This run uses the ASAP7 PDK with modified .lib files. The gates' delay, capacitance and power values were changed, so the results differ from those of the original ASAP7. The other PDK files (.lef, .gds, wire RC) are unchanged.

$ cat src/rtl/axis_user_mux_if.sv
// AXI-Stream link used by axis_user_mux for both source ports and the merged output.
// Also carries the data-link status type shared by the mux and its environment.

package axis_user_mux_pkg;
    typedef enum logic [1:0] {
        DL_INACTIVE = 2'd0,
        DL_FEATURE  = 2'd1,
        DL_INIT     = 2'd2,
        DL_ACTIVE   = 2'd3
    } pcie_dl_status_e;
endpackage

interface axis_user_mux_if #(
    parameter int DATA_WIDTH = 32,
    parameter int KEEP_WIDTH = DATA_WIDTH / 8,
    parameter int USER_WIDTH = 2
);
    logic [DATA_WIDTH-1:0] tdata;
    logic [KEEP_WIDTH-1:0] tkeep;
    logic                  tvalid;
    logic                  tlast;
    logic [USER_WIDTH-1:0] tuser;
    logic                  tready;

    modport master (output tdata, tkeep, tvalid, tlast, tuser, input tready);
    modport slave  (input tdata, tkeep, tvalid, tlast, tuser, output tready);
endinterface

$ cat src/rtl/axis_user_mux.sv
// axis_user_mux: merges a DLLP stream and a TLP stream into one AXI-Stream output.
// Packet-atomic arbitration (decide in IDLE, then stream), DLLP priority, TLPs only
// granted while the link is DL_ACTIVE, tuser[1:0] rewritten with the source tag, and
// a 2-entry skid register on the output.
// Optional feature: define AXIS_USER_MUX_FAIR_ARB_EN to enable the DLLP burst limiter
// that forces a TLP grant after MAX_DLLP_BURST DLLP packets while a TLP is waiting.

module axis_user_mux
    import axis_user_mux_pkg::*;
#(
    parameter int DATA_WIDTH     = 32,
    parameter int KEEP_WIDTH     = DATA_WIDTH / 8,
    parameter int USER_WIDTH     = 2,
    parameter int MAX_DLLP_BURST = 4
) (
    input  logic            clk_i,
    input  logic            rst_i,
    input  pcie_dl_status_e link_status_i,
    axis_user_mux_if.slave  s_tlp_axis,
    axis_user_mux_if.slave  s_dllp_axis,
    axis_user_mux_if.master m_axis
);

    if (USER_WIDTH < 2 || MAX_DLLP_BURST < 1) begin : g_param_check
        $error("axis_user_mux: USER_WIDTH must be >= 2 and MAX_DLLP_BURST >= 1");
    end

    typedef enum logic [1:0] {ST_IDLE, ST_DLLP, ST_TLP} state_e;

    typedef struct packed {
        logic [DATA_WIDTH-1:0] data;
        logic [KEEP_WIDTH-1:0] keep;
        logic                  last;
        logic [USER_WIDTH-1:0] user;
    } beat_t;

    state_e state_q, state_d;

    beat_t  out_q, out_d, skid_q, skid_d, in_beat;
    logic   out_vld_q, out_vld_d, skid_vld_q, skid_vld_d;
    logic   in_vld, in_rdy, push, pop;

    logic   tlp_ok, burst_full, pick_tlp, pick_dllp;

    // A TLP is only eligible for a new grant while the data link is up
    assign tlp_ok = s_tlp_axis.tvalid && (link_status_i == DL_ACTIVE);

`ifdef AXIS_USER_MUX_FAIR_ARB_EN
    localparam int CNT_W = $clog2(MAX_DLLP_BURST + 1);

    logic [CNT_W-1:0] dllp_burst_cnt_q;

    assign burst_full = (dllp_burst_cnt_q == CNT_W'(MAX_DLLP_BURST));

    // Count DLLP packets granted while a TLP waits; any TLP grant or idle TLP source clears it
    always_ff @(posedge clk_i or posedge rst_i) begin
        if (rst_i) begin
            dllp_burst_cnt_q <= '0;
        end else if (!s_tlp_axis.tvalid) begin
            dllp_burst_cnt_q <= '0;
        end else if (state_q == ST_IDLE && pick_tlp) begin
            dllp_burst_cnt_q <= '0;
        end else if (state_q == ST_IDLE && pick_dllp && !burst_full) begin
            dllp_burst_cnt_q <= dllp_burst_cnt_q + 1'b1;
        end
    end
`else
    assign burst_full = 1'b0;
`endif

    // DLLP wins ties unless the burst limit has been reached
    assign pick_tlp  = tlp_ok && (!s_dllp_axis.tvalid || burst_full);
    assign pick_dllp = s_dllp_axis.tvalid && !pick_tlp;

    // FSM state register
    always_ff @(posedge clk_i or posedge rst_i) begin
        if (rst_i) state_q <= ST_IDLE;
        else       state_q <= state_d;
    end

    // FSM next state: grant from IDLE, hold until the granted source's tlast transfers
    always_comb begin
        state_d = state_q;
        unique case (state_q)
            ST_IDLE: begin
                if (pick_tlp)       state_d = ST_TLP;
                else if (pick_dllp) state_d = ST_DLLP;
            end
            ST_DLLP: if (push && in_beat.last) state_d = ST_IDLE;
            ST_TLP:  if (push && in_beat.last) state_d = ST_IDLE;
            default: state_d = ST_IDLE;
        endcase
    end

    // FSM outputs: only the granted source sees the buffer's ready. A TLP already
    // granted keeps streaming if the link drops so the packet is never truncated.
    always_comb begin
        s_tlp_axis.tready  = (state_q == ST_TLP)  && in_rdy;
        s_dllp_axis.tready = (state_q == ST_DLLP) && in_rdy;
    end

    // Source select and tuser tag rewrite (bit1 = TLP, bit0 = DLLP, upper bits pass)
    always_comb begin
        if (state_q == ST_TLP) begin
            in_beat = '{data: s_tlp_axis.tdata, keep: s_tlp_axis.tkeep,
                        last: s_tlp_axis.tlast, user: s_tlp_axis.tuser};
            in_vld  = s_tlp_axis.tvalid;
        end else begin
            in_beat = '{data: s_dllp_axis.tdata, keep: s_dllp_axis.tkeep,
                        last: s_dllp_axis.tlast, user: s_dllp_axis.tuser};
            in_vld  = s_dllp_axis.tvalid && (state_q == ST_DLLP);
        end
        in_beat.user[1] = (state_q == ST_TLP);
        in_beat.user[0] = (state_q != ST_TLP);
    end

    // Upstream ready depends only on the skid slot, so it is a clean registered signal
    assign in_rdy = !skid_vld_q;
    assign push   = in_vld && in_rdy;
    assign pop    = out_vld_q && m_axis.tready;

    // Skid next state: the skid slot absorbs the one beat accepted while the output stalls
    always_comb begin
        out_d      = out_q;
        out_vld_d  = out_vld_q;
        skid_d     = skid_q;
        skid_vld_d = skid_vld_q;
        if (skid_vld_q) begin
            if (pop) begin
                out_d      = skid_q;
                skid_vld_d = 1'b0;
            end
        end else if (push) begin
            if (!out_vld_q || pop) begin
                out_d     = in_beat;
                out_vld_d = 1'b1;
            end else begin
                skid_d     = in_beat;
                skid_vld_d = 1'b1;
            end
        end else if (pop) begin
            out_vld_d = 1'b0;
        end
    end

    // Skid registers; reset drops any buffered beats
    always_ff @(posedge clk_i or posedge rst_i) begin
        if (rst_i) begin
            out_q      <= '0;
            out_vld_q  <= 1'b0;
            skid_q     <= '0;
            skid_vld_q <= 1'b0;
        end else begin
            out_q      <= out_d;
            out_vld_q  <= out_vld_d;
            skid_q     <= skid_d;
            skid_vld_q <= skid_vld_d;
        end
    end

    assign m_axis.tdata  = out_q.data;
    assign m_axis.tkeep  = out_q.keep;
    assign m_axis.tlast  = out_q.last;
    assign m_axis.tuser  = out_q.user;
    assign m_axis.tvalid = out_vld_q;

endmodule

$ cat src/flat_wrapper.sv
// flat-port wrapper written by rule: the top's interface ports become plain ports
module axis_user_mux_flat import axis_user_mux_pkg::*;
#(
    parameter int DATA_WIDTH     = 32,
    parameter int KEEP_WIDTH     = DATA_WIDTH / 8,
    parameter int USER_WIDTH     = 2,
    parameter int MAX_DLLP_BURST = 4
)
  (clk_i, rst_i, link_status_i, s_tlp_axis_tdata, s_tlp_axis_tkeep, s_tlp_axis_tvalid, s_tlp_axis_tlast, s_tlp_axis_tuser, s_tlp_axis_tready, s_dllp_axis_tdata, s_dllp_axis_tkeep, s_dllp_axis_tvalid, s_dllp_axis_tlast, s_dllp_axis_tuser, s_dllp_axis_tready, m_axis_tdata, m_axis_tkeep, m_axis_tvalid, m_axis_tlast, m_axis_tuser, m_axis_tready);
  axis_user_mux_if #(.DATA_WIDTH(DATA_WIDTH), .KEEP_WIDTH(KEEP_WIDTH), .USER_WIDTH(USER_WIDTH)) s_tlp_axis_i ();
  axis_user_mux_if #(.DATA_WIDTH(DATA_WIDTH), .KEEP_WIDTH(KEEP_WIDTH), .USER_WIDTH(USER_WIDTH)) s_dllp_axis_i ();
  axis_user_mux_if #(.DATA_WIDTH(DATA_WIDTH), .KEEP_WIDTH(KEEP_WIDTH), .USER_WIDTH(USER_WIDTH)) m_axis_i ();
  input  logic clk_i;
  input  logic rst_i;
  input  pcie_dl_status_e link_status_i;
  input wire logic [$bits(s_tlp_axis_i.tdata)-1:0] s_tlp_axis_tdata;
  input wire logic [$bits(s_tlp_axis_i.tkeep)-1:0] s_tlp_axis_tkeep;
  input wire logic [$bits(s_tlp_axis_i.tvalid)-1:0] s_tlp_axis_tvalid;
  input wire logic [$bits(s_tlp_axis_i.tlast)-1:0] s_tlp_axis_tlast;
  input wire logic [$bits(s_tlp_axis_i.tuser)-1:0] s_tlp_axis_tuser;
  output wire logic [$bits(s_tlp_axis_i.tready)-1:0] s_tlp_axis_tready;
  input wire logic [$bits(s_dllp_axis_i.tdata)-1:0] s_dllp_axis_tdata;
  input wire logic [$bits(s_dllp_axis_i.tkeep)-1:0] s_dllp_axis_tkeep;
  input wire logic [$bits(s_dllp_axis_i.tvalid)-1:0] s_dllp_axis_tvalid;
  input wire logic [$bits(s_dllp_axis_i.tlast)-1:0] s_dllp_axis_tlast;
  input wire logic [$bits(s_dllp_axis_i.tuser)-1:0] s_dllp_axis_tuser;
  output wire logic [$bits(s_dllp_axis_i.tready)-1:0] s_dllp_axis_tready;
  output wire logic [$bits(m_axis_i.tdata)-1:0] m_axis_tdata;
  output wire logic [$bits(m_axis_i.tkeep)-1:0] m_axis_tkeep;
  output wire logic [$bits(m_axis_i.tvalid)-1:0] m_axis_tvalid;
  output wire logic [$bits(m_axis_i.tlast)-1:0] m_axis_tlast;
  output wire logic [$bits(m_axis_i.tuser)-1:0] m_axis_tuser;
  input wire logic [$bits(m_axis_i.tready)-1:0] m_axis_tready;
  assign s_tlp_axis_i.tdata = s_tlp_axis_tdata;
  assign s_tlp_axis_i.tkeep = s_tlp_axis_tkeep;
  assign s_tlp_axis_i.tvalid = s_tlp_axis_tvalid;
  assign s_tlp_axis_i.tlast = s_tlp_axis_tlast;
  assign s_tlp_axis_i.tuser = s_tlp_axis_tuser;
  assign s_tlp_axis_tready = s_tlp_axis_i.tready;
  assign s_dllp_axis_i.tdata = s_dllp_axis_tdata;
  assign s_dllp_axis_i.tkeep = s_dllp_axis_tkeep;
  assign s_dllp_axis_i.tvalid = s_dllp_axis_tvalid;
  assign s_dllp_axis_i.tlast = s_dllp_axis_tlast;
  assign s_dllp_axis_i.tuser = s_dllp_axis_tuser;
  assign s_dllp_axis_tready = s_dllp_axis_i.tready;
  assign m_axis_tdata = m_axis_i.tdata;
  assign m_axis_tkeep = m_axis_i.tkeep;
  assign m_axis_tvalid = m_axis_i.tvalid;
  assign m_axis_tlast = m_axis_i.tlast;
  assign m_axis_tuser = m_axis_i.tuser;
  assign m_axis_i.tready = m_axis_tready;
  axis_user_mux #(.DATA_WIDTH(DATA_WIDTH), .KEEP_WIDTH(KEEP_WIDTH), .USER_WIDTH(USER_WIDTH), .MAX_DLLP_BURST(MAX_DLLP_BURST)) u_core (.clk_i(clk_i), .rst_i(rst_i), .link_status_i(link_status_i), .s_tlp_axis(s_tlp_axis_i), .s_dllp_axis(s_dllp_axis_i), .m_axis(m_axis_i));
endmodule
$ cat config.mk
export PLATFORM = asap7
export DESIGN_NAME = axis_user_mux_flat
export DESIGN_NICKNAME = d
export VERILOG_FILES = /design/src/rtl/axis_user_mux_if.sv /design/src/rtl/axis_user_mux.sv /design/src/flat_wrapper.sv
export SDC_FILE = /design/constraint.sdc
export NUM_CORES = 1
export LEC_CHECK = 0
export ABC_CLOCK_PERIOD_IN_PS = 400
export BC_NLDM_LIB_FILES = /design/modified/asap7sc7p5t_AO_RVT_FF_nldm_211120.lib /design/modified/asap7sc7p5t_INVBUF_RVT_FF_nldm_220122.lib /design/modified/asap7sc7p5t_OA_RVT_FF_nldm_211120.lib /design/modified/asap7sc7p5t_SIMPLE_RVT_FF_nldm_211120.lib /design/modified/asap7sc7p5t_SEQ_RVT_FF_nldm_220123.lib
export BUFFER_PORTS_ARGS = -buffer_cell BUFx2_ASAP7_75t_R
export CORE_MARGIN = 3
export CORE_UTILIZATION = 59
export CORNER = BC
export CTS_CLUSTER_DIAMETER = 50
export DETAILED_ROUTE_END_ITERATION = 10
export PLACE_DENSITY = 0.95
export SETUP_SLACK_MARGIN = 10.0
export SYNTH_ARGS = -nofsm -noshare
export SYNTH_HDL_FRONTEND = slang
export SYNTH_SLANG_ARGS = --single-unit
export TNS_END_PERCENT = 30
$ cat constraint.sdc
# times in ps, capacitances in fF
create_clock -name clk_i -period 400 [get_ports clk_i]
set_input_delay 0 -clock clk_i [delete_from_list [all_inputs] [get_ports clk_i]]
set_output_delay 0 -clock clk_i [all_outputs]
set_load 5 [all_outputs]
$ cat asap7_excerpts/config.mk
# Excerpt of asap7/config.mk
# The design's config.mk overrides what is set with ?=.
export DONT_USE_CELLS          = *x1p*_ASAP7* *xp*_ASAP7*
export DONT_USE_CELLS          += SDF* ICG*
export MIN_ROUTING_LAYER       ?= M2
export MIN_CLK_ROUTING_LAYER   ?= M4
export MAX_ROUTING_LAYER       ?= M7
$ cat asap7_excerpts/tech.lef
# Excerpt of asap7/lef/asap7_tech_1x_201209.lef
LAYER M1
  TYPE ROUTING ;
  DIRECTION VERTICAL ;
  PITCH 0.036 ;
  WIDTH 0.018 ;
END M1
LAYER M2
  TYPE ROUTING ;
  DIRECTION HORIZONTAL ;
  WIDTH 0.018 ;
  PITCH 0.045 0.036 ;
END M2
LAYER M3
  TYPE ROUTING ;
  DIRECTION VERTICAL ;
  PITCH 0.036 ;
  WIDTH 0.018 ;
END M3
LAYER M4
  TYPE ROUTING ;
  DIRECTION HORIZONTAL ;
  PITCH 0.048 ;
  WIDTH 0.024 ;
END M4
LAYER M5
  TYPE ROUTING ;
  DIRECTION VERTICAL ;
  PITCH 0.048 ;
  WIDTH 0.024 ;
END M5
LAYER M6
  TYPE ROUTING ;
  DIRECTION HORIZONTAL ;
  PITCH 0.064 ;
  WIDTH 0.032 ;
END M6
LAYER M7
  TYPE ROUTING ;
  DIRECTION VERTICAL ;
  PITCH 0.064 ;
  WIDTH 0.032 ;
  TYPE ROUTING ;
  DIRECTION VERTICAL ;
END M7
# Excerpt of asap7/lef/asap7sc7p5t_28_R_1x_220121a.lef
SITE asap7sc7p5t
  CLASS CORE ;
  SIZE 0.054 BY 0.270 ;
END asap7sc7p5t
$ cat asap7_excerpts/setRC.tcl
# Excerpt of asap7/setRC.tcl
# Resistance in kohm and capacitance in fF, per um of wire. Final timing uses extracted values instead.
set_layer_rc -layer M2 -resistance 4.62311E-02 -capacitance 1.84542E-01
set_layer_rc -layer M3 -resistance 3.63251E-02 -capacitance 1.53955E-01
set_layer_rc -layer M4 -resistance 2.03083E-02 -capacitance 1.89434E-01
set_layer_rc -layer M5 -resistance 1.93005E-02 -capacitance 1.71593E-01
set_layer_rc -layer M6 -resistance 1.18619E-02 -capacitance 1.76146E-01
set_layer_rc -layer M7 -resistance 1.25311E-02 -capacitance 1.47030E-01
set_wire_rc -signal -resistance 3.23151E-02 -capacitance 1.73323E-01
set_wire_rc -clock -resistance 5.13971E-02 -capacitance 1.44549E-01
$ cat asap7_excerpts/modified/cells.lib
/* Modified .lib (not the original ASAP7 values) */
/* Excerpt of the modified library that the flow read. Cells: for some kinds of gate, the type with
   the most total area after synthesis of the first run. It also covers part of the worst setup path
   after layout of the first run. Some of that path's arcs have their delay table, with only the
   index points near the path's slews and loads. Of an arc's conditions, only those that set its
   delay on the path are kept. Further tables are examples, with their first few index points only.
   All files have the units and conditions of the first. Everything else is left out. */
/* /design/modified/asap7sc7p5t_AO_RVT_FF_nldm_211120.lib (modified) */
library (asap7sc7p5t_AO_RVT_FF_nldm_211120) {
  delay_model : table_lookup;
  capacitive_load_unit (1,ff);
  leakage_power_unit : "1pW";
  time_unit : "1ps";
  voltage_unit : "1V";
  input_threshold_pct_fall : 50;
  input_threshold_pct_rise : 50;
  nom_voltage : 0.77;
  output_threshold_pct_fall : 50;
  output_threshold_pct_rise : 50;
  slew_lower_threshold_pct_fall : 10;
  slew_lower_threshold_pct_rise : 10;
  slew_upper_threshold_pct_fall : 90;
  slew_upper_threshold_pct_rise : 90;
  lu_table_template (delay_template_7x7_x1) {
    variable_1 : input_net_transition;
    variable_2 : total_output_net_capacitance;
  }
  power_lut_template (power_template_7x7_x1) {
    variable_1 : input_transition_time;
    variable_2 : total_output_net_capacitance;
  }
  cell (AO32x1_ASAP7_75t_R) {
    area : 0.11664;
    pin (Y) {
      direction : output;
      function : "(A1 * A2 * A3) + (B1 * B2)";
      timing () {
        related_pin : "B1";
        timing_sense : positive_unate;
        timing_type : combinational;
        when : "(A1 * A2 * !A3 * B2)";
        cell_rise (delay_template_7x7_x1) {
          index_1 ("20, 40, 80");
          index_2 ("0.72, 1.44");
          values ( \
            "23.0908, 26.137", \
            "27.5963, 30.7144", \
            "33.5975, 36.8344" \
          );
        }
      }
    }
    pin (A1) {
      direction : input;
      capacitance : 0.561492;
      rise_capacitance : 0.556543;
      fall_capacitance : 0.561492;
    }
    pin (A2) {
      direction : input;
      capacitance : 0.474434;
      rise_capacitance : 0.474434;
      fall_capacitance : 0.471052;
    }
    pin (A3) {
      direction : input;
      capacitance : 0.522622;
      rise_capacitance : 0.522622;
      fall_capacitance : 0.51897;
    }
    pin (B1) {
      direction : input;
      capacitance : 0.490768;
      rise_capacitance : 0.490011;
      fall_capacitance : 0.490768;
    }
    pin (B2) {
      direction : input;
      capacitance : 0.44752;
      rise_capacitance : 0.44752;
      fall_capacitance : 0.442335;
    }
  }
  cell (AOI21x1_ASAP7_75t_R) {
    area : 0.11664;
    leakage_power () {
      value : 143.003;
    }
    pin (Y) {
      direction : output;
      function : "(!A1 * !B) + (!A2 * !B)";
      internal_power () {
        related_pin : "B";
        when : "(!A1 * !A2)";
        rise_power (power_template_7x7_x1) {
          index_1 ("5, 10, 20");
          index_2 ("0.36, 0.72");
          values ( \
            "0.220864, 0.224116", \
            "0.217147, 0.218951", \
            "0.220034, 0.220679" \
          );
        }
      }
    }
    pin (A1) {
      direction : input;
      capacitance : 1.25219;
      rise_capacitance : 1.23551;
      fall_capacitance : 1.25219;
    }
    pin (A2) {
      direction : input;
      capacitance : 1.10067;
      rise_capacitance : 1.09973;
      fall_capacitance : 1.10067;
    }
    pin (B) {
      direction : input;
      capacitance : 1.25404;
      rise_capacitance : 1.25404;
      fall_capacitance : 1.25152;
    }
  }
}
/* /design/modified/asap7sc7p5t_INVBUF_RVT_FF_nldm_220122.lib (modified) */
library (asap7sc7p5t_INVBUF_RVT_FF_nldm_211120) {
  lu_table_template (delay_template_7x7_x1) {
    variable_1 : input_net_transition;
    variable_2 : total_output_net_capacitance;
  }
  cell (BUFx2_ASAP7_75t_R) {
    area : 0.0729;
    leakage_power () {
      value : 132.207;
    }
    pin (Y) {
      direction : output;
      function : "A";
    }
    pin (A) {
      direction : input;
      capacitance : 0.450093;
      rise_capacitance : 0.450093;
      fall_capacitance : 0.449831;
    }
  }
  cell (BUFx3_ASAP7_75t_R) {
    area : 0.08748;
    pin (Y) {
      direction : output;
      function : "A";
      timing () {
        related_pin : "A";
        timing_sense : positive_unate;
        timing_type : combinational;
        cell_rise (delay_template_7x7_x1) {
          index_1 ("40, 80");
          index_2 ("5.76, 11.52, 23.04");
          values ( \
            "21.8951, 26.7694, 36.0894", \
            "26.2707, 31.1636, 40.5396" \
          );
        }
      }
    }
    pin (A) {
      direction : input;
      capacitance : 0.54094;
      rise_capacitance : 0.540825;
      fall_capacitance : 0.54094;
    }
  }
  cell (INVx1_ASAP7_75t_R) {
    area : 0.04374;
    leakage_power () {
      value : 58.7092;
    }
    pin (Y) {
      direction : output;
      function : "!A";
    }
    pin (A) {
      direction : input;
      capacitance : 0.724739;
      rise_capacitance : 0.724699;
      fall_capacitance : 0.724739;
    }
  }
  cell (INVx2_ASAP7_75t_R) {
    area : 0.05832;
    pin (Y) {
      direction : output;
      function : "!A";
      timing () {
        related_pin : "A";
        timing_sense : negative_unate;
        timing_type : combinational;
        cell_fall (delay_template_7x7_x1) {
          index_1 ("40, 80, 160");
          index_2 ("11.52, 23.04, 46.08");
          values ( \
            "27.794, 42.0788, 69.3357", \
            "36.4168, 54.4191, 82.6521", \
            "46.8902, 71.1122, 107.619" \
          );
        }
      }
    }
    pin (A) {
      direction : input;
      capacitance : 1.39968;
      rise_capacitance : 1.39866;
      fall_capacitance : 1.39968;
    }
  }
}
/* /design/modified/asap7sc7p5t_OA_RVT_FF_nldm_211120.lib (modified) */
library (asap7sc7p5t_OA_RVT_FF_nldm_211120) {
  lu_table_template (delay_template_7x7_x1) {
    variable_1 : input_net_transition;
    variable_2 : total_output_net_capacitance;
  }
  power_lut_template (power_template_7x7_x1) {
    variable_1 : input_transition_time;
    variable_2 : total_output_net_capacitance;
  }
  cell (OA21x2_ASAP7_75t_R) {
    area : 0.10206;
    leakage_power () {
      value : 189.429;
    }
    pin (Y) {
      direction : output;
      function : "(A1 * B) + (A2 * B)";
      timing () {
        related_pin : "A1";
        timing_sense : positive_unate;
        timing_type : combinational;
        cell_rise (delay_template_7x7_x1) {
          index_1 ("5, 10");
          index_2 ("1.44, 2.88, 5.76");
          values ( \
            "15.1489, 17.6, 21.7984", \
            "16.5644, 19.0161, 23.2113" \
          );
        }
      }
      internal_power () {
        related_pin : "B";
        when : "(!A1 * A2)";
        rise_power (power_template_7x7_x1) {
          index_1 ("5, 10, 20");
          index_2 ("1.44, 2.88");
          values ( \
            "0.170247, 0.178126", \
            "0.165621, 0.172977", \
            "0.161892, 0.167155" \
          );
        }
      }
    }
    pin (A1) {
      direction : input;
      capacitance : 0.624541;
      rise_capacitance : 0.616221;
      fall_capacitance : 0.624541;
    }
    pin (A2) {
      direction : input;
      capacitance : 0.654975;
      rise_capacitance : 0.654975;
      fall_capacitance : 0.654905;
    }
    pin (B) {
      direction : input;
      capacitance : 0.642684;
      rise_capacitance : 0.642684;
      fall_capacitance : 0.635545;
    }
  }
}
/* /design/modified/asap7sc7p5t_SIMPLE_RVT_FF_nldm_211120.lib (modified) */
library (asap7sc7p5t_SIMPLE_RVT_FF_nldm_250407) {
  lu_table_template (delay_template_7x7) {
    variable_1 : input_net_transition;
    variable_2 : total_output_net_capacitance;
  }
  cell (AND3x1_ASAP7_75t_R) {
    area : 0.08748;
    cell_leakage_power : 90.2752;
    leakage_power () {
      value : 90.2752;
    }
    pin (Y) {
      direction : output;
      function : "(A * B * C)";
    }
    pin (A) {
      direction : input;
      capacitance : 0.679455;
      rise_capacitance : 0.678519;
      fall_capacitance : 0.679455;
    }
    pin (B) {
      direction : input;
      capacitance : 0.636945;
      rise_capacitance : 0.636945;
      fall_capacitance : 0.625327;
    }
    pin (C) {
      direction : input;
      capacitance : 0.671234;
      rise_capacitance : 0.671234;
      fall_capacitance : 0.658817;
    }
  }
  cell (AND4x2_ASAP7_75t_R) {
    area : 0.11664;
    pin (Y) {
      direction : output;
      function : "(A * B * C * D)";
      timing () {
        related_pin : "B";
        timing_sense : positive_unate;
        timing_type : combinational;
        cell_fall (delay_template_7x7) {
          index_1 ("40, 80");
          index_2 ("1.44, 2.88");
          values ( \
            "30.7285, 33.8849", \
            "39.0211, 42.4297" \
          );
        }
      }
    }
    pin (A) {
      direction : input;
      capacitance : 0.683122;
      rise_capacitance : 0.681999;
      fall_capacitance : 0.683122;
    }
    pin (B) {
      direction : input;
      capacitance : 0.638188;
      rise_capacitance : 0.638188;
      fall_capacitance : 0.626825;
    }
    pin (C) {
      direction : input;
      capacitance : 0.635822;
      rise_capacitance : 0.635822;
      fall_capacitance : 0.62409;
    }
    pin (D) {
      direction : input;
      capacitance : 0.654262;
      rise_capacitance : 0.654262;
      fall_capacitance : 0.641546;
    }
  }
  cell (NAND2x1_ASAP7_75t_R) {
    area : 0.08748;
    cell_leakage_power : 91.2785;
    leakage_power () {
      value : 91.2785;
    }
    pin (Y) {
      direction : output;
      function : "(!A) + (!B)";
      timing () {
        related_pin : "B";
        timing_sense : negative_unate;
        timing_type : combinational;
        cell_rise (delay_template_7x7) {
          index_1 ("5, 10, 20, 40");
          index_2 ("11.52, 23.04");
          values ( \
            "31.2746, 58.174", \
            "32.8013, 59.7442", \
            "35.8666, 62.8392", \
            "42.0551, 69.0744" \
          );
        }
      }
    }
    pin (A) {
      direction : input;
      capacitance : 0.841604;
      rise_capacitance : 0.841604;
      fall_capacitance : 0.815342;
    }
    pin (B) {
      direction : input;
      capacitance : 0.842829;
      rise_capacitance : 0.841573;
      fall_capacitance : 0.842829;
    }
  }
  cell (NOR2x1_ASAP7_75t_R) {
    area : 0.08748;
    cell_leakage_power : 65.1395;
    leakage_power () {
      value : 65.1395;
    }
    pin (Y) {
      direction : output;
      function : "(!A * !B)";
      timing () {
        related_pin : "A";
        timing_sense : negative_unate;
        timing_type : combinational;
        cell_rise (delay_template_7x7) {
          index_1 ("5, 10");
          index_2 ("0.72, 1.44, 2.88");
          values ( \
            "7.75681, 9.91643, 14.1404", \
            "9.1501, 11.3786, 15.6237" \
          );
        }
      }
    }
    pin (A) {
      direction : input;
      capacitance : 1.24196;
      rise_capacitance : 1.20013;
      fall_capacitance : 1.24196;
    }
    pin (B) {
      direction : input;
      capacitance : 1.25878;
      rise_capacitance : 1.25878;
      fall_capacitance : 1.25654;
    }
  }
  cell (OR2x2_ASAP7_75t_R) {
    area : 0.08748;
    cell_leakage_power : 247.774;
    leakage_power () {
      value : 247.774;
    }
    pin (Y) {
      direction : output;
      function : "(A) + (B)";
    }
    pin (A) {
      direction : input;
      capacitance : 0.637272;
      rise_capacitance : 0.623277;
      fall_capacitance : 0.637272;
    }
    pin (B) {
      direction : input;
      capacitance : 0.634967;
      rise_capacitance : 0.634967;
      fall_capacitance : 0.634333;
    }
  }
  cell (OR3x2_ASAP7_75t_R) {
    area : 0.10206;
    pin (Y) {
      direction : output;
      function : "(A) + (B) + (C)";
      timing () {
        related_pin : "B";
        timing_sense : positive_unate;
        timing_type : combinational;
        cell_fall (delay_template_7x7) {
          index_1 ("10, 20");
          index_2 ("1.44, 2.88");
          values ( \
            "39.1951, 43.7798", \
            "42.7194, 47.2917" \
          );
        }
      }
    }
    pin (A) {
      direction : input;
      capacitance : 0.726574;
      rise_capacitance : 0.726574;
      fall_capacitance : 0.725425;
    }
    pin (B) {
      direction : input;
      capacitance : 0.680579;
      rise_capacitance : 0.667434;
      fall_capacitance : 0.680579;
    }
    pin (C) {
      direction : input;
      capacitance : 0.714183;
      rise_capacitance : 0.699708;
      fall_capacitance : 0.714183;
    }
  }
  cell (TIEHIx1_ASAP7_75t_R) {
    area : 0.04374;
    cell_leakage_power : 0.985924;
    leakage_power () {
      value : 0.985924;
    }
    pin (H) {
      direction : output;
      function : "1";
    }
  }
}
/* /design/modified/asap7sc7p5t_SEQ_RVT_FF_nldm_220123.lib (modified) */
library (asap7sc7p5t_SEQ_RVT_FF_nldm_220123) {
  lu_table_template (delay_template_7x7) {
    variable_1 : input_net_transition;
    variable_2 : total_output_net_capacitance;
  }
  power_lut_template (passive_power_template_7x1) {
    variable_1 : input_transition_time;
  }
  cell (DFFASRHQNx1_ASAP7_75t_R) {
    area : 0.37908;
    leakage_power () {
      value : 455.704;
    }
    pin (QN) {
      direction : output;
      function : "IQN";
      timing () {
        related_pin : "CLK";
        timing_sense : non_unate;
        timing_type : rising_edge;
        cell_rise (delay_template_7x7) {
          index_1 ("20, 40");
          index_2 ("2.88, 5.76, 11.52");
          values ( \
            "64.1872, 76.4795, 97.4267", \
            "69.1761, 81.4676, 102.406" \
          );
        }
      }
    }
    pin (CLK) {
      direction : input;
      capacitance : 0.508184;
      rise_capacitance : 0.508184;
      fall_capacitance : 0.507988;
      internal_power () {
        when : "(!D * !RESETN * !SETN * !QN)";
        rise_power (passive_power_template_7x1) {
          index_1 ("5, 10");
          values ( \
            "0.2007, 0.197796" \
          );
        }
      }
    }
    pin (D) {
      direction : input;
      capacitance : 0.629663;
      rise_capacitance : 0.629663;
      fall_capacitance : 0.626716;
    }
    pin (RESETN) {
      direction : input;
      capacitance : 0.810938;
      rise_capacitance : 0.810938;
      fall_capacitance : 0.808306;
    }
    pin (SETN) {
      direction : input;
      capacitance : 1.1761;
      rise_capacitance : 1.17373;
      fall_capacitance : 1.1761;
    }
    ff (IQN,IQNN) {
      clear : "!SETN";
      clocked_on : "CLK";
      next_state : "!D";
      preset : "!RESETN";
    }
  }
}
Results with the modified .lib:
Use of the excerpt's cells after synthesis of the first run
- instances and area (library cell ; count ; area of all instances (um^2)):
    DFFASRHQNx1 ; 82 ; 31.085
    AOI21x1 ; 38 ; 4.432
    AO32x1 ; 37 ; 4.316
    OA21x2 ; 37 ; 3.776
    NAND2x1 ; 40 ; 3.499
    AND3x1 ; 39 ; 3.412
    OR2x2 ; 38 ; 3.324
    BUFx2 ; 37 ; 2.697
    INVx1 ; 49 ; 2.143
    BUFx3 ; 4 ; 0.350
    NOR2x1 ; 3 ; 0.262
    AND4x2 ; 2 ; 0.233
    OR3x2 ; 1 ; 0.102
    INVx2 ; 1 ; 0.058
    TIEHIx1 ; 1 ; 0.044
    types not in the excerpt (9) ; 57 ; 5.336
    all cells ; 466 ; 65.071

Slew, load and delay along the final worst setup path of the first run
With extracted wires. A load is pins plus wire; the timer also models wire resistance, so a delay can differ from the table's value at that load.
- path kind: flip-flop to flip-flop
- launch clock arrival: 41.1 ps
- arcs (library cell ; timing arc ; edge in and out ; wire delay to the input (ps) ; slew at the input (ps) ; fanout ; load (fF) ; arc delay (ps) ; output arrival (ps)):
    DFFASRHQNx1 ; CLK->QN ; rise->rise ; 0.0 ; 25.6 ; 5 ; 4.34 ; 71.6 ; 112.8
    INVx2 ; A->Y ; rise->fall ; 0.3 ; 47.0 ; 26 ; 22.98 ; 41.9 ; 155.1
    AND4x2 ; B->Y ; fall->fall ; 1.8 ; 70.4 ; 3 ; 2.75 ; 40.0 ; 196.8
    OR3x2 ; B->Y ; fall->fall ; 0.1 ; 16.1 ; 2 ; 1.54 ; 41.6 ; 238.6
    NAND2x1 ; B->Y ; fall->rise ; 0.1 ; 16.1 ; 17 ; 12.96 ; 36.2 ; 274.9
    BUFx3 ; A->Y ; rise->rise ; 1.0 ; 77.9 ; 23 ; 16.36 ; 33.7 ; 309.7
    AO32x1 ; B1->Y ; rise->rise ; 3.1 ; 36.5 ; 1 ; 0.78 ; 27.1 ; 339.8
- data arrival time: 339.9 ps
- required time: 425.0 ps
- path slack: 85.1 ps

Results with the modified .lib:
==> impl_metrics.py, run 1 <==
metrics = {
    "floorplan": {
        "core-area_um2": 107,
        "pin_count": 127,
        "die_h_um": 16.5,
        "die_w_um": 16.5,
        "start_util": 0.605,
        "die-area_um2": 272,
        "row_count": 38,
    },
    "global_route": {
        "grt_pass1_wl_mm": 2.92,
        "grt_usage": 0.0842,
        "grt_max_degree": 57,
        "grt-ovfl-total": 0,
        "grt_pass1_vias": 5592,
    },
    "synthesis": {
        "syn_area_per_cell_um2": 0.140,
        "yosys.cell_types.count": 24,
        "postSynth.asyncResetShare": 1.00,
        "synthAdderAreaFrac": 0,
        "synth_top_area_frac": 0.478,
        "yosys.area.top_type": "DFFASRHQNx1",
        "yosysSeqAreaShare": 0.478,
        "synth-compound-area-share": 0.256,
        "yosys_warnings": 1,
        "synth.area.top_cells": "DFFASRHQNx1, AOI21x1, AO32x1",
        "syn_area_um2": 65.1,
        "synth_most_common_cell": "DFFASRHQNx1",
        "synth_comb_area_leader": "compound AO/OA/AOI/OAI gates",
        "synthSimpleGateAreaFrac": 0.179,
        "ys.flop_type": "DFFASRHQNx1",
        "synth_cells": 466,
        "synth_common_cells": "DFFASRHQNx1, INVx1, NAND2x1",
        "synthXorXnorAreaFrac": 0,
        "synth_seq_cells": 82,
    },
    "placed_design": {
        "numPlacedInstances": 715,
        "dp_hpwl_mm": 1.26,
        "place_area_um2": 77.6,
        "dpl_worst_slack_ps": 93.9,
        "place_congestion": 0.535,
        "port_buffers": 122,
    },
    "clock_network": {
        "cts_tree": "done",
        "root_buffer": "BUFx2",
        "cts_buffers": 9,
        "clkSinkCount": 82,
        "clk_path_buf_depth": 2,
        "htreeDepth": 3,
        "path_clk_slew_ps": 26,
        "insertion_delay_ps": 42,
        "cts_setup_buffers": 0,
    },
    "timing": {
        "timing.final.ws_setup_ps": 85.1,
        "slew-limit-headroom": 0.357,
        "finalHoldViolCount": 0,
        "min_period_ps": 315,
        "setup_viol": 0,
        "grt_setup_unrepaired": "false",
        "fmax_ghz": 3.18,
        "fin_tns_setup_ps": 0,
        "finalClockSkew_ps": 3.93,
        "finalCritPeriodShare": 0.787,
        "drv_slew": 0,
        "hold-worst-slack_ps": 2.66,
        "tightest_slew_ps": 206,
    },
    "finish": {
        "regArea_um2": 31.1,
        "final_area_um2": 88.0,
        "stdcell_count": 851,
        "drive_gt1_frac": 0.463,
        "insertedDiodeCount": 0,
        "fillerInstances": 412,
        "multi_input_area_um2": 28.4,
        "final_core_util": 0.818,
        "syn_to_final_growth_pct": 35.2,
        "layout.nets": 856,
    },
    "power_and_ir_drop": {
        "ir_worst_vdd_mv": 7.02,
        "p_leak_nw": 78.5,
        "pwr-share-comb": 0.585,
        "power_density_nw_per_um2": 15800,
        "p_seq_frac": 0.298,
        "p_int_uw": 681,
        "clkPwrFrac": 0.116,
        "p_total_mw": 1.39,
        "power.switching_uw": 705,
        "swShare": 0.509,
    },
    "detailed_routing": {
        "drt-m2-wl_um": 494,
        "wl_per_cell_um": 2.27,
        "wl_m4_um": 330,
        "ant_nets": 0,
        "drc_errors": 0,
        "wl_mm": 1.93,
        "routed-wl-m3_um": 982,
        "num_vias": 5914,
        "drtIter0Drc": 181,
        "firstDrtPassIters": 4,
        "viasPerCell": 6.95,
        "topRoutingLayerUsed": "M5",
    },
    "flow_run": {
        "maxCapViolCount": 0,
    },
    "critical_path": {
        "max_stage_delay_ps": 72,
        "setup.worst_path.start_class": "flop",
        "crit_arrival_ps": 340,
        "worst_path_max_delay_cell": "DFFASRHQNx1",
        "crit_fanout": 26,
        "path_cells": "INVx2 -> AND4x2 -> OR3x2 -> NAND2x1 -> BUFx3 -> AO32x1",
        "required_ps": 425,
        "end_kind": "flop",
        "critPathKind": "flop to flop",
    },
    "hold_path": {
        "hp-class": "input port to async pin",
    },
    "run_status": {
        "status": "completed",
    },
}
## worst max-delay path, delay by kind of cell (launching register included)
family	cells	cell delay [ps]
flops	1	72
buf+inv	2	76
compound gates	1	27
simple gates	3	118
## kinds of logic (layout without fill, tap and decap cells)
logic type	count (synthesis)	after routing
buffers and inverters	94	322
AOI/OAI and AO/OA	157	157
other	1	82
DFF	82	82
and+or+nand+nor	132	132
## layer usage
| layer | track usage | vias to the layer above |
|---|---|---|
| M2 | 0.149 | 3110 |
| M4 | 0.0468 | 98 |
| M1 | - | 2122 |
| M6 | 0 | 0 |
| M7 | 0 | - |
| M5 | 0.0341 | 0 |
| M3 | 0.180 | 584 |
## power groups by stage
stage / Combinational [mW] / Sequential (mW) / Clock [mW]
after CTS: 0.808 / 0.412 / 0.161
after global routing: 0.847 / 0.421 / 0.172
after floorplan: 0.653 / 0.401 / 0
after detailed placement: 0.784 / 0.418 / 0
after global placement: 0.768 / 0.412 / 0
final: 0.812 / 0.414 / 0.161
## registers in the layout (all words and copies together) (netlist names)
register              flops
u_core.state_q            2
u_core.m_axis.tdata      32
u_core.m_axis.tlast       1
u_core.skid_q            39
u_core.m_axis.tkeep       4
u_core.m_axis.tuser       2
u_core.m_axis.tvalid      1
u_core.skid_vld_q         1
## layout by cell type, fill, tap and decap left out, types with 3 or more instances in the layout
cell and n:
AND4x1 3, AOI21x1 38, DFFASRHQNx1 82, INVx2 5, TIEHIx1 82, OR2x2 38, AND3x1 39, BUFx3 15
OA21x2 37, INVx1 47, BUFx2 252, OA211x2 3, AO21x1 39, AO32x1 37, NAND2x1 40, OR3x1 4
## layout make-up
class / instances / area share
Timing Repair Buffer: 256 / 0.214
Inverter: 51 / 0.0262
Sequential cell: 82 / 0.353
Tie cell: 82 / 0.0408
Multi-Input combinational cell: 289 / 0.323
Tap cell: 76 / 0.0252
Clock buffer: 13 / 0.0161
Clock inverter: 2 / 0.00133
## repair_timing
item	in CTS	in global routing
gates resized for setup	0	0
endpoints found under the hold margin	94	0
hold buffers	121	0
## final timing paths
check	from	to	slack [ps]	cells after the start
worst max-delay path	u_core.state_q[1]	u_core.m_axis.tdata[25]	85	6
max in group asynchronous	rst_i	u_core.m_axis.tdata[12]	283	5
min in group clk_i	s_tlp_axis_tvalid	u_core.skid_vld_q	3	6
worst min-delay path	rst_i	u_core.skid_q[15]	3	4
worst min register to register	u_core.m_axis.tuser[1]	u_core.m_axis.tuser[1]	50	1
worst max register to register	u_core.state_q[1]	u_core.m_axis.tdata[25]	85	6
No activity file was read; power rests on OpenSTA's default activity.
==> inputs of run 2 (changes only) <==
--- a/config.mk
+++ b/config.mk
@@ -5,15 +5,15 @@
 export SDC_FILE = /design/constraint.sdc
 export NUM_CORES = 1
 export LEC_CHECK = 0
-export ABC_CLOCK_PERIOD_IN_PS = 400
+export ABC_CLOCK_PERIOD_IN_PS = 280
 export BC_NLDM_LIB_FILES = /design/modified/asap7sc7p5t_AO_RVT_FF_nldm_211120.lib /design/modified/asap7sc7p5t_INVBUF_RVT_FF_nldm_220122.lib /design/modified/asap7sc7p5t_OA_RVT_FF_nldm_211120.lib /design/modified/asap7sc7p5t_SIMPLE_RVT_FF_nldm_211120.lib /design/modified/asap7sc7p5t_SEQ_RVT_FF_nldm_220123.lib
 export BUFFER_PORTS_ARGS = -buffer_cell BUFx2_ASAP7_75t_R
 export CORE_MARGIN = 3
-export CORE_UTILIZATION = 59
+export CORE_UTILIZATION = 49
 export CORNER = BC
 export CTS_CLUSTER_DIAMETER = 50
 export DETAILED_ROUTE_END_ITERATION = 10
-export PLACE_DENSITY = 0.95
+export PLACE_DENSITY = 0.87
 export SETUP_SLACK_MARGIN = 10.0
 export SYNTH_ARGS = -nofsm -noshare
 export SYNTH_HDL_FRONTEND = slang
==> constraint.sdc (replaced) <==
# times in ps, capacitances in fF
create_clock -name clk_i -period 280 [get_ports clk_i]
set_input_delay 0 -clock clk_i [delete_from_list [all_inputs] [get_ports clk_i]]
set_output_delay 0 -clock clk_i [all_outputs]
set_load 5 [all_outputs]
Results with the modified .lib:
==> impl_metrics.py, run 2 (same netlist as run 1, synthesis figures left out) <==
metrics = {
    "finish": {
        "fillerInstances": 629,
        "final_cell_mix": "BUFx2, DFFASRHQNx1, TIEHIx1, INVx1, NAND2x1",
        "syn_to_final_growth_pct": 36.5,
        "insertedDiodeCount": 0,
        "layout.nets": 862,
        "largest_reg_flops": 39,
        "drive_gt1_frac": 0.468,
        "top_register": "u_core.skid_q",
        "regArea_um2": 31.1,
        "final_core_util": 0.701,
        "multi_input_area_um2": 28.4,
        "final_common_cell": "BUFx2",
    },
    "power_and_ir_drop": {
        "clkPwrFrac": 0.114,
        "ir_worst_vdd_mv": 6.27,
        "p_seq_frac": 0.295,
        "p_leak_nw": 79.7,
        "power.switching_mw": 1.01,
        "power_density_nw_per_um2": 22400,
        "pwr-share-comb": 0.590,
        "p_int_uw": 979,
        "swShare": 0.508,
    },
    "critical_path": {
        "worst_path_max_delay_cell": "DFFASRHQNx1",
        "end_kind": "flop",
        "timing.rr.end": "u_core.m_axis.tuser[0]",
        "crit_arrival_ps": 285,
        "rrSetupSlack_ps": 20,
        "setup.worst_path.start_class": "flop",
        "critPathKind": "flop to flop",
        "crit_fanout": 40,
        "r2r-start": "u_core.state_q[0]",
        "reg2regPathDepth": 6,
        "path_cells": "INVx3 -> AND4x2 -> OR3x2 -> BUFx3 -> AND4x1 -> AO21x1",
        "max_stage_delay_ps": 72,
        "required_ps": 305,
    },
    "detailed_routing": {
        "drc_errors": 0,
        "drtIter0Drc": 151,
        "wl_per_cell_um": 2.16,
        "viasPerCell": 6.55,
        "wl_mm": 1.87,
        "num_vias": 5662,
        "ant_nets": 0,
        "firstDrtPassIters": 4,
    },
    "hold_path": {
        "hold-path-cell-count": 4,
        "hold_end": "u_core.skid_q[12]",
        "worstHoldStart": "s_tlp_axis_tdata[5]",
        "hp-class": "input port to flop",
    },
    "clock_network": {
        "ctsHoldBuffers": 122,
        "clkSinkCount": 82,
        "htreeDepth": 3,
        "post_cts_resize_count": 0,
        "insertion_delay_ps": 41,
        "cts_setup_buffers": 0,
        "clk_path_buf_depth": 2,
        "cts_buffers": 9,
        "cts_tree": "done",
        "root_buffer": "BUFx4",
        "path_clk_slew_ps": 17,
    },
    "timing": {
        "drv_slew": 0,
        "tightest_slew_ps": 147,
        "fmax_ghz": 3.85,
        "finalCritPeriodShare": 0.927,
        "setup_viol": 0,
        "grt_setup_unrepaired": "false",
        "finalHoldViolCount": 0,
        "fin_tns_setup_ps": 0,
        "slew-limit-headroom": 0.541,
        "finalClockSkew_ps": 2.34,
        "min_period_ps": 260,
    },
    "floorplan": {
        "row_count": 41,
        "die_h_um": 17.5,
        "pin_count": 127,
        "die_w_um": 17.5,
        "core-area_um2": 127,
        "die-area_um2": 307,
        "start_util": 0.513,
    },
    "global_route": {
        "grt-ovfl-total": 0,
        "grt_usage": 0.0723,
        "grt_pass1_vias": 5471,
        "grt_max_degree": 48,
        "grt_pass1_wl_mm": 2.84,
    },
    "placed_design": {
        "port_buffers": 122,
        "dp_hpwl_mm": 1.28,
        "place_congestion": 0.541,
    },
    "flow_run": {
        "maxCapViolCount": 0,
    },
    "run_status": {
        "status": "completed",
    },
}
==> run 2: cell types whose count changed in the layout (fill, tap and decap cells not counted) <==
| cell | change |
|---|---|
| BUFx2 | -8 |
| BUFx24 | -1 |
| BUFx4 | +9 |
| BUFx6f | +4 |
| INVx2 | +1 |
| INVx4 | +2 |
==> run 2: worst max-delay path by stage <==
stage	start	end
global route	u_core.state_q[0]	u_core.m_axis.tuser[0]
finish	u_core.state_q[0]	u_core.m_axis.tuser[0]
global placement	u_core.state_q[0]	u_core.m_axis.tuser[0]
CTS	u_core.state_q[0]	u_core.m_axis.tuser[0]
detailed placement	u_core.state_q[0]	u_core.m_axis.tuser[0]
floorplan	u_core.state_q[1]	u_core.m_axis.tdata[10]
==> run 2: stage by stage <==
step | setup WS [ps] | hold slack [ps] | instance area, um2 | std cells | total power, mW
after floorplan | 53.3 | 4.93 | 68.6 | 547 | 1.51
after global placement | 22.7 | 20.1 | 78.5 | 726 | 1.71
after detailed placement | 20.9 | 21.5 | 78.5 | 726 | 1.74
after CTS | 16.5 | 0.204 | 88.9 | 864 | 1.99
after global routing | 10.9 | 1.00 | 88.9 | 864 | 2.07
final | 20.3 | 1.11 | 88.9 | 864 | 1.99
==> run 2: power by group through the flow <==
stage	clock (mW)	sequential, mW	combinational, mW
floorplan	0	0.572	0.933
global placement	0	0.588	1.12
detailed placement	0	0.595	1.14
CTS	0.228	0.588	1.18
global route	0.241	0.598	1.23
finish	0.227	0.588	1.18
==> run 2: layout make-up <==
class,count,share of cell area
Tap cell,82,0.0269
Inverter,51,0.0259
Tie cell,82,0.0404
Sequential cell,82,0.350
Clock inverter,5,0.00394
Multi-Input combinational cell,289,0.319
Timing Repair Buffer,262,0.221
Clock buffer,11,0.0130
==> run 2: critical path, delay by kind of cell (launching register included) <==
| family | cells | cell delay [ps] |
|---|---|---|
| and+or+nand+nor | 3 | 108 |
| DFF | 1 | 72 |
| buffers and inverters | 2 | 48 |
| AOI/OAI and AO/OA | 1 | 14 |
==> run 2: metal layers <==
metal  vias to the layer above  global-route usage  wire, um
M6                           0                   0         0
M1                        2135                   -         -
M2                        2983               0.136       548
M4                          83              0.0437       300
M5                           0              0.0378       157
M3                         461               0.140       864
M7                           -                   0         0
==> inputs of run 3 (changes only) <==
--- a/config.mk
+++ b/config.mk
@@ -5,15 +5,16 @@
 export SDC_FILE = /design/constraint.sdc
 export NUM_CORES = 1
 export LEC_CHECK = 0
+export ABC_AREA = 1
 export ABC_CLOCK_PERIOD_IN_PS = 280
 export BC_NLDM_LIB_FILES = /design/modified/asap7sc7p5t_AO_RVT_FF_nldm_211120.lib /design/modified/asap7sc7p5t_INVBUF_RVT_FF_nldm_220122.lib /design/modified/asap7sc7p5t_OA_RVT_FF_nldm_211120.lib /design/modified/asap7sc7p5t_SIMPLE_RVT_FF_nldm_211120.lib /design/modified/asap7sc7p5t_SEQ_RVT_FF_nldm_220123.lib
 export BUFFER_PORTS_ARGS = -buffer_cell BUFx2_ASAP7_75t_R
 export CORE_MARGIN = 3
-export CORE_UTILIZATION = 49
+export CORE_UTILIZATION = 51
 export CORNER = BC
 export CTS_CLUSTER_DIAMETER = 50
 export DETAILED_ROUTE_END_ITERATION = 10
-export PLACE_DENSITY = 0.87
+export PLACE_DENSITY = 0.88
 export SETUP_SLACK_MARGIN = 10.0
 export SYNTH_ARGS = -nofsm -noshare
 export SYNTH_HDL_FRONTEND = slang
Results with the modified .lib:
==> impl_metrics.py, run 3 <==
metrics = {
    "floorplan": {
        "core-area_um2": 152,
        "pin_count": 127,
        "die_h_um": 18.6,
        "die_w_um": 18.6,
        "start_util": 0.530,
        "die-area_um2": 345,
        "row_count": 45,
    },
    "critical_path": {
        "crit_arrival_ps": 289,
        "end_kind": "flop",
        "startpoint": "u_core.state_q[1]",
        "worst_path_max_delay_cell": "DFFASRHQNx1",
        "critPathKind": "flop to flop",
        "crit_top_cell": "BUFx2",
        "path_cells": "INVx1 -> NAND2x2 -> BUFx3 -> NAND2x1 -> OAI21x1 -> BUFx2 -> OAI21x1 -> NAND3x1 -> BUFx2 -> NAND2x1 -> BUFx2",
        "required_ps": 308,
        "crit_fanout": 32,
        "r2r-start": "u_core.state_q[1]",
        "max_stage_delay_ps": 67,
        "setup.worst_path.start_class": "flop",
    },
    "clock_network": {
        "ctsHoldBuffers": 188,
        "insertion_delay_ps": 42,
        "clk_path_buf_depth": 2,
        "htreeDepth": 3,
        "cts_setup_buffers": 0,
        "post_cts_resize_count": 0,
        "root_buffer": "BUFx4",
        "path_clk_slew_ps": 17,
        "cts_tree": "done",
        "clkSinkCount": 82,
        "cts_buffers": 9,
    },
    "hold_path": {
        "worstHoldStart": "s_dllp_axis_tdata[30]",
        "hp-class": "input port to flop",
    },
    "timing": {
        "finalCritPeriodShare": 0.932,
        "drv_slew": 0,
        "finalClockSkew_ps": 2.24,
        "slew-limit-headroom": 0.516,
        "finalHoldViolCount": 0,
        "min_period_ps": 261,
        "grt_setup_unrepaired": "false",
        "fin_tns_setup_ps": 0,
        "fmax_ghz": 3.83,
        "setup_viol": 0,
        "tightest_slew_ps": 155,
    },
    "synthesis": {
        "synth_comb_area_leader": "simple AND/OR/NAND/NOR gates",
        "syn_area_um2": 80.6,
        "synth_cells": 660,
        "synth_common_cells": "NAND2x1, INVx1, DFFASRHQNx1",
        "synth_top_area_frac": 0.386,
        "postSynth.asyncResetShare": 1.00,
        "synthAdderAreaFrac": 0,
        "synth_most_common_cell": "NAND2x1",
        "synth-compound-area-share": 0.140,
        "synthSimpleGateAreaFrac": 0.358,
        "ys.flop_type": "DFFASRHQNx1",
        "syn_area_per_cell_um2": 0.122,
        "synth_seq_cells": 82,
        "yosys.cell_types.count": 14,
        "synth.area.top_cells": "DFFASRHQNx1, NAND2x1, OAI21x1",
        "synthXorXnorAreaFrac": 0,
        "yosys.area.top_type": "DFFASRHQNx1",
        "yosys_warnings": 1,
        "yosysSeqAreaShare": 0.386,
    },
    "power_and_ir_drop": {
        "p_leak_nw": 93.9,
        "p_seq_frac": 0.249,
        "power.switching_mw": 1.15,
        "p_int_mw": 1.02,
        "clkPwrFrac": 0.109,
        "ir_worst_vdd_mv": 5.45,
        "swShare": 0.531,
        "power_density_nw_per_um2": 19700,
        "pwr-share-comb": 0.642,
    },
    "finish": {
        "final_area_um2": 110,
        "final_cell_mix": "BUFx2, NAND2x1, INVx1, DFFASRHQNx1, TIEHIx1",
        "fillerInstances": 711,
        "multi_input_area_um2": 40.3,
        "syn_to_final_growth_pct": 36.8,
        "top_register": "u_core.skid_q",
        "layout.nets": 1128,
        "largest_reg_flops": 39,
        "final_common_cell": "BUFx2",
        "regArea_um2": 31.1,
        "drive_gt1_frac": 0.372,
        "insertedDiodeCount": 0,
    },
    "global_route": {
        "grt_usage": 0.0721,
        "grt_pass1_vias": 6457,
        "grt_pass1_wl_mm": 3.19,
        "grt-ovfl-total": 0,
        "grt_max_degree": 41,
    },
    "flow_run": {
        "maxCapViolCount": 0,
    },
    "detailed_routing": {
        "num_vias": 6595,
        "wl_m4_um": 244,
        "drt-m2-wl_um": 606,
        "firstDrtPassIters": 4,
        "wl_per_cell_um": 1.77,
        "routed-wl-m3_mm": 1.02,
        "drtIter0Drc": 70,
        "viasPerCell": 5.80,
        "ant_nets": 0,
        "drc_errors": 0,
        "wl_mm": 2.01,
    },
    "placed_design": {
        "place_area_um2": 94.9,
        "dp_hpwl_mm": 1.30,
        "port_buffers": 122,
        "place_congestion": 0.524,
    },
    "run_status": {
        "status": "completed",
    },
}
[run 3: power by group through the flow]
stage	Sequential, mW	Clock (mW)	Combinational (mW)
floorplan	0.533	0	1.08
global placement	0.542	0	1.27
detailed placement	0.547	0	1.29
CTS	0.541	0.243	1.39
global route	0.551	0.253	1.48
finish	0.542	0.238	1.40
[run 3: cells by family after synthesis]
| family | Yosys count |
|---|---|
| AO/OA/AOI/OAI | 100 |
| buffers and inverters | 184 |
| flip-flops | 82 |
| other | 1 |
| AND/OR/NAND/NOR | 293 |
[run 3: layout make-up]
type                       count  area share
clock buffer                  14      0.0139
sequential                    82       0.282
timing repair buffer         328       0.222
tie                           82      0.0325
tap                           90      0.0238
inverter                     147      0.0586
clock inverter                 2     0.00106
multi-input combinational    393       0.366
[run 3: routing by layer]
metal | track usage | share of wire
M2 | 0.127 | 0.30
M3 | 0.152 | 0.51
M4 | 0.0395 | 0.12
M5 | 0.0327 | 0.071
M6 | 0 | 0
M7 | 0 | 0
[run 3: final timing paths]
check                           slack (ps)                 endpoint  depth (start not counted)
worst min-delay path                     2  u_core.m_axis.tdata[30]                          8
worst max-delay path                    19        u_core.state_q[0]                         11
worst max register to register          19        u_core.state_q[0]                         11
max in group asynchronous              196        u_core.skid_q[21]                          6
worst min register to register          53      u_core.m_axis.tlast                          3
min in group asynchronous                9        u_core.skid_q[37]                          5
[run 3: metrics by stage]
step                      instances  setup slack (ps)  hold slack (ps)  utilization  total power [mW]
after floorplan                 741              77.7           -0.295            -              1.61
after global placement          934              49.5             14.9        0.623              1.81
after detailed placement        934              47.2             16.0        0.623              1.83
after CTS                      1138              27.0            0.141        0.724              2.18
after global routing           1138              11.0             1.77        0.724              2.28
final                          1138              19.2             2.02        0.724              2.18
[run 3: critical path, delay by kind of cell (launching register included)]
kind | cells | cell delay (ps)
buf+inv | 5 | 95
flops | 1 | 67
simple gates | 4 | 43
compound gates | 2 | 23
